$ cat src/rtl/incoming_ack_window_update_pkg.sv
// Shared constants for the incoming ACK window-update stage.
// Holds the default widths, the window size and the ACK packet type code.
// It also provides a helper that recognises ACK packets.
package incoming_ack_window_update_pkg;

  localparam int DEF_FLOW_ID_W  = 10;
  localparam int DEF_SEQ_W      = 32;
  localparam int DEF_WIN_SIZE   = 64;
  localparam int DEF_WIN_IND_W  = 7;   // $clog2(WIN_SIZE)+1, so that a count of WIN_SIZE fits
  localparam int DEF_TX_CNT_W   = 2;
  localparam int DEF_PKT_TYPE_W = 3;
  localparam int PKT_TYPE_ACK   = 1;

  function automatic logic is_ack_type(input logic [DEF_PKT_TYPE_W-1:0] pkt_type);
    return pkt_type == DEF_PKT_TYPE_W'(PKT_TYPE_ACK);
  endfunction

endpackage

$ cat src/rtl/incoming_ack_window_update_calc.sv
// Purely combinational window update for a single ACK.
// Inputs : pkt_type, old_start/old_wnd (the flow state before the update),
//          cum (cumulative ack), sack (selectively acked sequence number).
// Outputs: new_start, new_c_acks_cnt, valid_selective_ack, new_wnd.
// All sequence arithmetic wraps modulo 2^SEQ_W.
module incoming_ack_window_update_calc
  import incoming_ack_window_update_pkg::*;
#(
  parameter int SEQ_W      = DEF_SEQ_W,
  parameter int WIN_SIZE   = DEF_WIN_SIZE,
  parameter int WIN_IND_W  = DEF_WIN_IND_W,
  parameter int PKT_TYPE_W = DEF_PKT_TYPE_W
) (
  input  logic [PKT_TYPE_W-1:0] pkt_type,
  input  logic [SEQ_W-1:0]      old_start,
  input  logic [WIN_SIZE-1:0]   old_wnd,
  input  logic [SEQ_W-1:0]      cum,
  input  logic [SEQ_W-1:0]      sack,
  output logic [SEQ_W-1:0]      new_start,
  output logic [WIN_IND_W-1:0]  new_c_acks_cnt,
  output logic                  valid_selective_ack,
  output logic [WIN_SIZE-1:0]   new_wnd
);

  localparam int IDX_W = $clog2(WIN_SIZE);

  logic                is_ack;
  logic                cum_ok;
  logic [SEQ_W-1:0]    d;
  logic [SEQ_W-1:0]    off;
  logic [WIN_SIZE-1:0] shifted;
  logic [WIN_SIZE-1:0] sack_bit;

  always_comb begin
    is_ack = (pkt_type == PKT_TYPE_W'(PKT_TYPE_ACK));
    // An ACK that sits behind the window wraps to a huge d and is ignored.
    d      = cum - old_start;
    cum_ok = is_ack && (d != '0) && (d <= SEQ_W'(WIN_SIZE));

    new_start      = cum_ok ? cum : old_start;
    new_c_acks_cnt = cum_ok ? d[WIN_IND_W-1:0] : '0;
    // A shift amount of WIN_SIZE shifts every bit out, which clears the bitmap.
    shifted        = cum_ok ? (old_wnd >> d) : old_wnd;

    // The SACK offset is taken relative to the post-cumulative window start.
    off                 = sack - new_start;
    valid_selective_ack = is_ack && (off < SEQ_W'(WIN_SIZE));
    sack_bit            = valid_selective_ack ? (WIN_SIZE'(1) << off[IDX_W-1:0]) : '0;
    new_wnd             = shifted | sack_bit;
  end

endmodule

$ cat src/rtl/incoming_ack_window_update.sv
// Incoming ACK window-update stage, placed directly ahead of the user
// congestion-control logic.
// S0 accepts an ACK and issues the flow-context read. S1 applies the
// cumulative/selective ACK and writes the new state back. The output stage
// then presents the result.
// Ports: in_* handshake and ACK fields; ctx_rd_* is the context read port
//        (data arrives one cycle after ctx_rd_en); ctx_wr_* is the context
//        write port; out_* handshake, registered ACK fields and the window
//        results.
// Throughput is one ACK per cycle. When the accepted ACK targets the flow
// being written in that same cycle, the write data is forwarded because the
// memory is read-before-write.
module incoming_ack_window_update
  import incoming_ack_window_update_pkg::*;
#(
  parameter int FLOW_ID_W  = DEF_FLOW_ID_W,
  parameter int SEQ_W      = DEF_SEQ_W,
  parameter int WIN_SIZE   = DEF_WIN_SIZE,
  parameter int WIN_IND_W  = DEF_WIN_IND_W,
  parameter int TX_CNT_W   = DEF_TX_CNT_W,
  parameter int PKT_TYPE_W = DEF_PKT_TYPE_W
) (
  input  logic                  clk,
  input  logic                  rst_n,
  input  logic                  in_valid,
  output logic                  in_ready,
  input  logic [FLOW_ID_W-1:0]  in_flow_id,
  input  logic [PKT_TYPE_W-1:0] in_pkt_type,
  input  logic [SEQ_W-1:0]      in_cumulative_ack,
  input  logic [SEQ_W-1:0]      in_selective_ack,
  input  logic [TX_CNT_W-1:0]   in_sack_tx_id,
  output logic                  ctx_rd_en,
  output logic [FLOW_ID_W-1:0]  ctx_rd_flow,
  input  logic [SEQ_W-1:0]      ctx_rd_wnd_start,
  input  logic [WIN_SIZE-1:0]   ctx_rd_acked_wnd,
  output logic                  ctx_wr_en,
  output logic [FLOW_ID_W-1:0]  ctx_wr_flow,
  output logic [SEQ_W-1:0]      ctx_wr_wnd_start,
  output logic [WIN_SIZE-1:0]   ctx_wr_acked_wnd,
  output logic                  out_valid,
  input  logic                  out_ready,
  output logic [FLOW_ID_W-1:0]  out_flow_id,
  output logic [PKT_TYPE_W-1:0] out_pkt_type,
  output logic [SEQ_W-1:0]      out_cumulative_ack,
  output logic [SEQ_W-1:0]      out_selective_ack,
  output logic [TX_CNT_W-1:0]   out_sack_tx_id,
  output logic [SEQ_W-1:0]      out_old_wnd_start,
  output logic [SEQ_W-1:0]      out_wnd_start,
  output logic [WIN_IND_W-1:0]  out_new_c_acks_cnt,
  output logic                  out_valid_selective_ack,
  output logic [WIN_SIZE-1:0]   out_acked_wnd
);

  logic                  fire;
  logic                  s1_adv;
  logic                  s1_valid_reg;
  logic                  s1_first_reg;   // high in the cycle the context read data is on ctx_rd_*
  logic [FLOW_ID_W-1:0]  s1_flow_reg;
  logic [PKT_TYPE_W-1:0] s1_type_reg;
  logic [SEQ_W-1:0]      s1_cum_reg;
  logic [SEQ_W-1:0]      s1_sack_reg;
  logic [TX_CNT_W-1:0]   s1_tx_reg;
  logic                  fwd_hit_reg;
  logic [SEQ_W-1:0]      fwd_start_reg;
  logic [WIN_SIZE-1:0]   fwd_wnd_reg;
  logic [SEQ_W-1:0]      hold_start_reg;
  logic [WIN_SIZE-1:0]   hold_wnd_reg;

  logic [SEQ_W-1:0]      ctx_start;
  logic [WIN_SIZE-1:0]   ctx_wnd;
  logic [SEQ_W-1:0]      calc_start;
  logic [WIN_IND_W-1:0]  calc_cnt;
  logic                  calc_vsack;
  logic [WIN_SIZE-1:0]   calc_wnd;

  assign s1_adv      = s1_valid_reg & (~out_valid | out_ready);
  assign in_ready    = ~s1_valid_reg | s1_adv;
  assign fire        = in_valid & in_ready;
  assign ctx_rd_en   = fire;
  assign ctx_rd_flow = in_flow_id;

  // The write-back happens on the S1 -> output transfer, whatever out_ready does afterwards.
  assign ctx_wr_en        = s1_adv;
  assign ctx_wr_flow      = s1_flow_reg;
  assign ctx_wr_wnd_start = calc_start;
  assign ctx_wr_acked_wnd = calc_wnd;

  // Read data is only present for one cycle. After that, the hold copy is used while S1 stalls.
  always_comb begin
    ctx_start = hold_start_reg;
    ctx_wnd   = hold_wnd_reg;
    if (s1_first_reg) begin
      if (fwd_hit_reg) begin
        ctx_start = fwd_start_reg;
        ctx_wnd   = fwd_wnd_reg;
      end else begin
        ctx_start = ctx_rd_wnd_start;
        ctx_wnd   = ctx_rd_acked_wnd;
      end
    end
  end

  incoming_ack_window_update_calc #(
    .SEQ_W      (SEQ_W),
    .WIN_SIZE   (WIN_SIZE),
    .WIN_IND_W  (WIN_IND_W),
    .PKT_TYPE_W (PKT_TYPE_W)
  ) u_calc (
    .pkt_type            (s1_type_reg),
    .old_start           (ctx_start),
    .old_wnd             (ctx_wnd),
    .cum                 (s1_cum_reg),
    .sack                (s1_sack_reg),
    .new_start           (calc_start),
    .new_c_acks_cnt      (calc_cnt),
    .valid_selective_ack (calc_vsack),
    .new_wnd             (calc_wnd)
  );

  always_ff @(posedge clk) begin
    if (!rst_n) begin
      s1_valid_reg            <= 1'b0;
      s1_first_reg            <= 1'b0;
      s1_flow_reg             <= '0;
      s1_type_reg             <= '0;
      s1_cum_reg              <= '0;
      s1_sack_reg             <= '0;
      s1_tx_reg               <= '0;
      fwd_hit_reg             <= 1'b0;
      fwd_start_reg           <= '0;
      fwd_wnd_reg             <= '0;
      hold_start_reg          <= '0;
      hold_wnd_reg            <= '0;
      out_valid               <= 1'b0;
      out_flow_id             <= '0;
      out_pkt_type            <= '0;
      out_cumulative_ack      <= '0;
      out_selective_ack       <= '0;
      out_sack_tx_id          <= '0;
      out_old_wnd_start       <= '0;
      out_wnd_start           <= '0;
      out_new_c_acks_cnt      <= '0;
      out_valid_selective_ack <= 1'b0;
      out_acked_wnd           <= '0;
    end else begin
      if (fire) begin
        s1_valid_reg  <= 1'b1;
        s1_first_reg  <= 1'b1;
        s1_flow_reg   <= in_flow_id;
        s1_type_reg   <= in_pkt_type;
        s1_cum_reg    <= in_cumulative_ack;
        s1_sack_reg   <= in_selective_ack;
        s1_tx_reg     <= in_sack_tx_id;
        // The memory returns the pre-write value, so the write made in this cycle is captured here.
        fwd_hit_reg   <= ctx_wr_en && (ctx_wr_flow == in_flow_id);
        fwd_start_reg <= ctx_wr_wnd_start;
        fwd_wnd_reg   <= ctx_wr_acked_wnd;
      end else begin
        s1_first_reg <= 1'b0;
        if (s1_adv) begin
          s1_valid_reg <= 1'b0;
        end
      end

      if (s1_first_reg) begin
        hold_start_reg <= ctx_start;
        hold_wnd_reg   <= ctx_wnd;
      end

      if (s1_adv) begin
        out_valid               <= 1'b1;
        out_flow_id             <= s1_flow_reg;
        out_pkt_type            <= s1_type_reg;
        out_cumulative_ack      <= s1_cum_reg;
        out_selective_ack       <= s1_sack_reg;
        out_sack_tx_id          <= s1_tx_reg;
        out_old_wnd_start       <= ctx_start;
        out_wnd_start           <= calc_start;
        out_new_c_acks_cnt      <= calc_cnt;
        out_valid_selective_ack <= calc_vsack;
        out_acked_wnd           <= calc_wnd;
      end else if (out_ready) begin
        out_valid <= 1'b0;
      end
    end
  end

endmodule
$ cat config.mk
export PLATFORM = ihp-sg13g2
export DESIGN_NAME = incoming_ack_window_update
export DESIGN_NICKNAME = d
export VERILOG_FILES = /design/src/rtl/incoming_ack_window_update_pkg.sv /design/src/rtl/incoming_ack_window_update_calc.sv /design/src/rtl/incoming_ack_window_update.sv
export SDC_FILE = /design/constraint.sdc
export NUM_CORES = 2
export LEC_CHECK = 0
export ABC_CLOCK_PERIOD_IN_PS = 10000
export BUFFER_PORTS_ARGS = -buffer_cell sg13g2_buf_2
export CAP_MARGIN = 20
export CORE_MARGIN = 20
export CORE_UTILIZATION = 65
export DETAILED_ROUTE_END_ITERATION = 7
export PLACE_DENSITY = 0.89
export SYNTH_ARGS = -nofsm -noshare
export SYNTH_HDL_FRONTEND = slang
export SYNTH_SLANG_ARGS = --single-unit
$ cat constraint.sdc
create_clock -name clk -period 10 [get_ports clk]
set_input_delay 0.5 -clock clk [delete_from_list [all_inputs] [get_ports clk]]
set_output_delay 0.5 -clock clk [all_outputs]
set_load 0.05 [all_outputs]
==> metrics <==
pins over their fanout limit=1; Slew @ Worst Pin=0.829 ns; die height=357 µm; Layout area overhead=14.3%; port bufs=about 510; post-layout min period=8.39 ns; Max-Cap Viols=0; Util after Layout=75.2%; Tot GR Track Use=18.5%; worst hold slack=0.296 ns; number of setup buffers added after CTS=0; Sink Count=490; RSZ-0062 raised after global routing=false; Post-DP Area=70900 µm²; sequential share of the synthesized area=36.8%; hold depth=2; synthesized area per cell=13.5 µm²; Max Fclk=119 MHz; Final ANT Viol Nets=0; Hold Path Class=flop to flop; Die Area=127000 µm²; Initial Utilization=between 60 and 70%; DRC errors left=0; Well Taps=0; Cells after Synth=4841; Reg2Reg Depth=33; synthesized area=between 60000 and 70000 µm²; setup_tns=0 ns; Pleak=1.98 µW; Startpoint Class=flop; Final nets=5947; Finished Cell Area=~75000 µm²; #FFs+latches synth=slightly below 500; routed len/inst=32.3 µm; first-pass GRT wire length=271000 µm; PostCTS Resize Cnt=0; Warnings, synthesis=1; number of global-route vias before repair=35500; Final setup viols=0; IO Pins=a little over 500; most common cell after layout, fill and taps aside=nand2_1; CTS buffer count=79; CTS tree=done; Slowest cell on crit path=nand4_1; final worst-path setup slack=1.61 ns; WP buf/inv=10; WS Path Type=flop to output port; core area=99200 µm²; most frequent CP cell=buf_1; library cells used by synthesis=42; Post-DP HPWL=roughly 150000 µm; failing checks=fanout limit; Vias per Instance=6.65; skew final=about 0.048 ns; outcome=finished, violations left; drt first pass iters=5; gr ovfl total=0; crit path to=ctx_wr_acked_wnd[24]; worst path required time=9.50 ns; Ant. Diodes=0; gpl congestion=0.644; PwrDens=81.1 nW/µm²; root buf cell=buf_16; Die X=357 µm; CP Data Arrival Time=7.89 ns; vias after detailed routing=roughly 38000; CP Max Fanout=8; drt first-iter violations=4045; largest net degree at the start of global routing=17; initial antenna violation count=0; drt total wl=186000 µm; RR Endpoint=fwd_wnd_reg[24]; most frequent cells in the layout=nand2_1, nor2_1, a21oi_1, buf_2; CP Launch Point=fwd_hit_reg; fin crit share=83.9%; Slew HR=66.9%; CTS Hold Bufs=0; Max clock buf depth=3; CTS H-tree depth=4; max incr delay on CP=0.46 ns; Slew Limit Fails=0; Crit. End Element=output port; worst r2r src=fwd_hit_reg; Clock Pin Slew Worst Setup and Hold Paths=0.03 ns; Place WS=2.41 ns; FP Rows=83; ratio of cells with drive above 1 in the final layout=approximately 13%; r2r setup slk=2.44 ns; peak supply drop=4750 µV; largest delay contributor family on the critical path=simple AND/OR/NAND/NOR gates; Hold Fails Final Rpt=0; Crit path depth=34; Clock Latency Late Sink=0.37 ns
report_power, final:
| part | switching [µW] | internal, µW |
|---|---|---|
| sequential | 49.3 | 2780 |
| combinational | 967 | 438 |
| clock | 624 | 1190 |
| total | 1640 | 4410 |
through the flow:
step | total power (µW) | std cells
2_1_floorplan | 3850 | 5330
3_5_place_dp | 4190 | 5687
5_1_grt | 6220 | 5769
3_3_place_gp | 4170 | 5687
6_report | 6050 | 5769
4_1_cts | 5990 | 5769
logic make-up (layout without fill, tap and decap cells):
family                 count (synthesis)  count (layout)  synth area share, %
multiplexers                         141             141                 4.16
AO/OA/AOI/OAI                       1252            1252                 19.1
AND/OR/NAND/NOR                     2131            2131                 28.0
other                                  1             490               0.0111
buffers and inverters                745            1184                 10.2
XOR/XNOR                              81              81                 1.80
flip-flops                           490             490                 36.8
Yosys cell counts, drive strengths merged:
master	count	area share, %
nand2	655	7.3
and3	26	0.51
and2	134	1.9
a22oi	52	0.86
mux2	133	3.7
inv	106	0.91
and4	11	0.24
buf	639	9.3
nor2	607	6.8
or2	66	0.92
a221oi	36	0.80
o21ai	410	5.7
xor2	18	0.40
nor3	102	1.4
nand3b	16	0.31
tiehi	1	0.011
dfrbpq	490	37
nor4	34	0.72
nand3	103	1.4
nand4	39	0.65
mux4	8	0.47
or4	81	1.8
a21o	68	1.3
or3	79	1.5
xnor2	63	1.4
nand2b	102	1.5
nor2b	76	1.1
a21oi	686	10
worst min-delay path by stage:
stage / start / end / slack [ns]
global placement: out_selective_ack[19] / out_selective_ack[19] / 0.29
global route: in_cumulative_ack[7] / s1_cum_reg[7] / 0.18
floorplan: s1_tx_reg[0] / out_sack_tx_id[0] / 0.27
detailed placement: out_selective_ack[18] / out_selective_ack[18] / 0.29
finish: out_selective_ack[3] / out_selective_ack[3] / 0.30
CTS: in_selective_ack[8] / s1_sack_reg[8] / 0.26
worst reg2reg max path, delay by kind of cell (launching register included):
| family | cells | stage delay, ns |
|---|---|---|
| compound gates | 5 | 0.66 |
| xor+xnor | 1 | 0.19 |
| buf+inv | 9 | 2.10 |
| flops | 1 | 0.21 |
| mux | 3 | 0.54 |
| simple gates | 15 | 3.70 |
cell type report:
class / count / area (µm²)
Clock buffer: 82 / 3720
Fill cell: 4558 / 24600
Inverter: 106 / 597
Multi-Input combinational cell: 3605 / 34600
Sequential cell: 490 / 24000
Tie cell: 490 / 3560
Timing Repair Buffer: 996 / 8160
layer usage:
layer	global-route usage [%]	wire, µm
Metal4	3.30	23300
Metal2	44.7	83200
Metal5	0.201	1760
Metal3	27.7	77900
(Power assumes the default switching activity.)
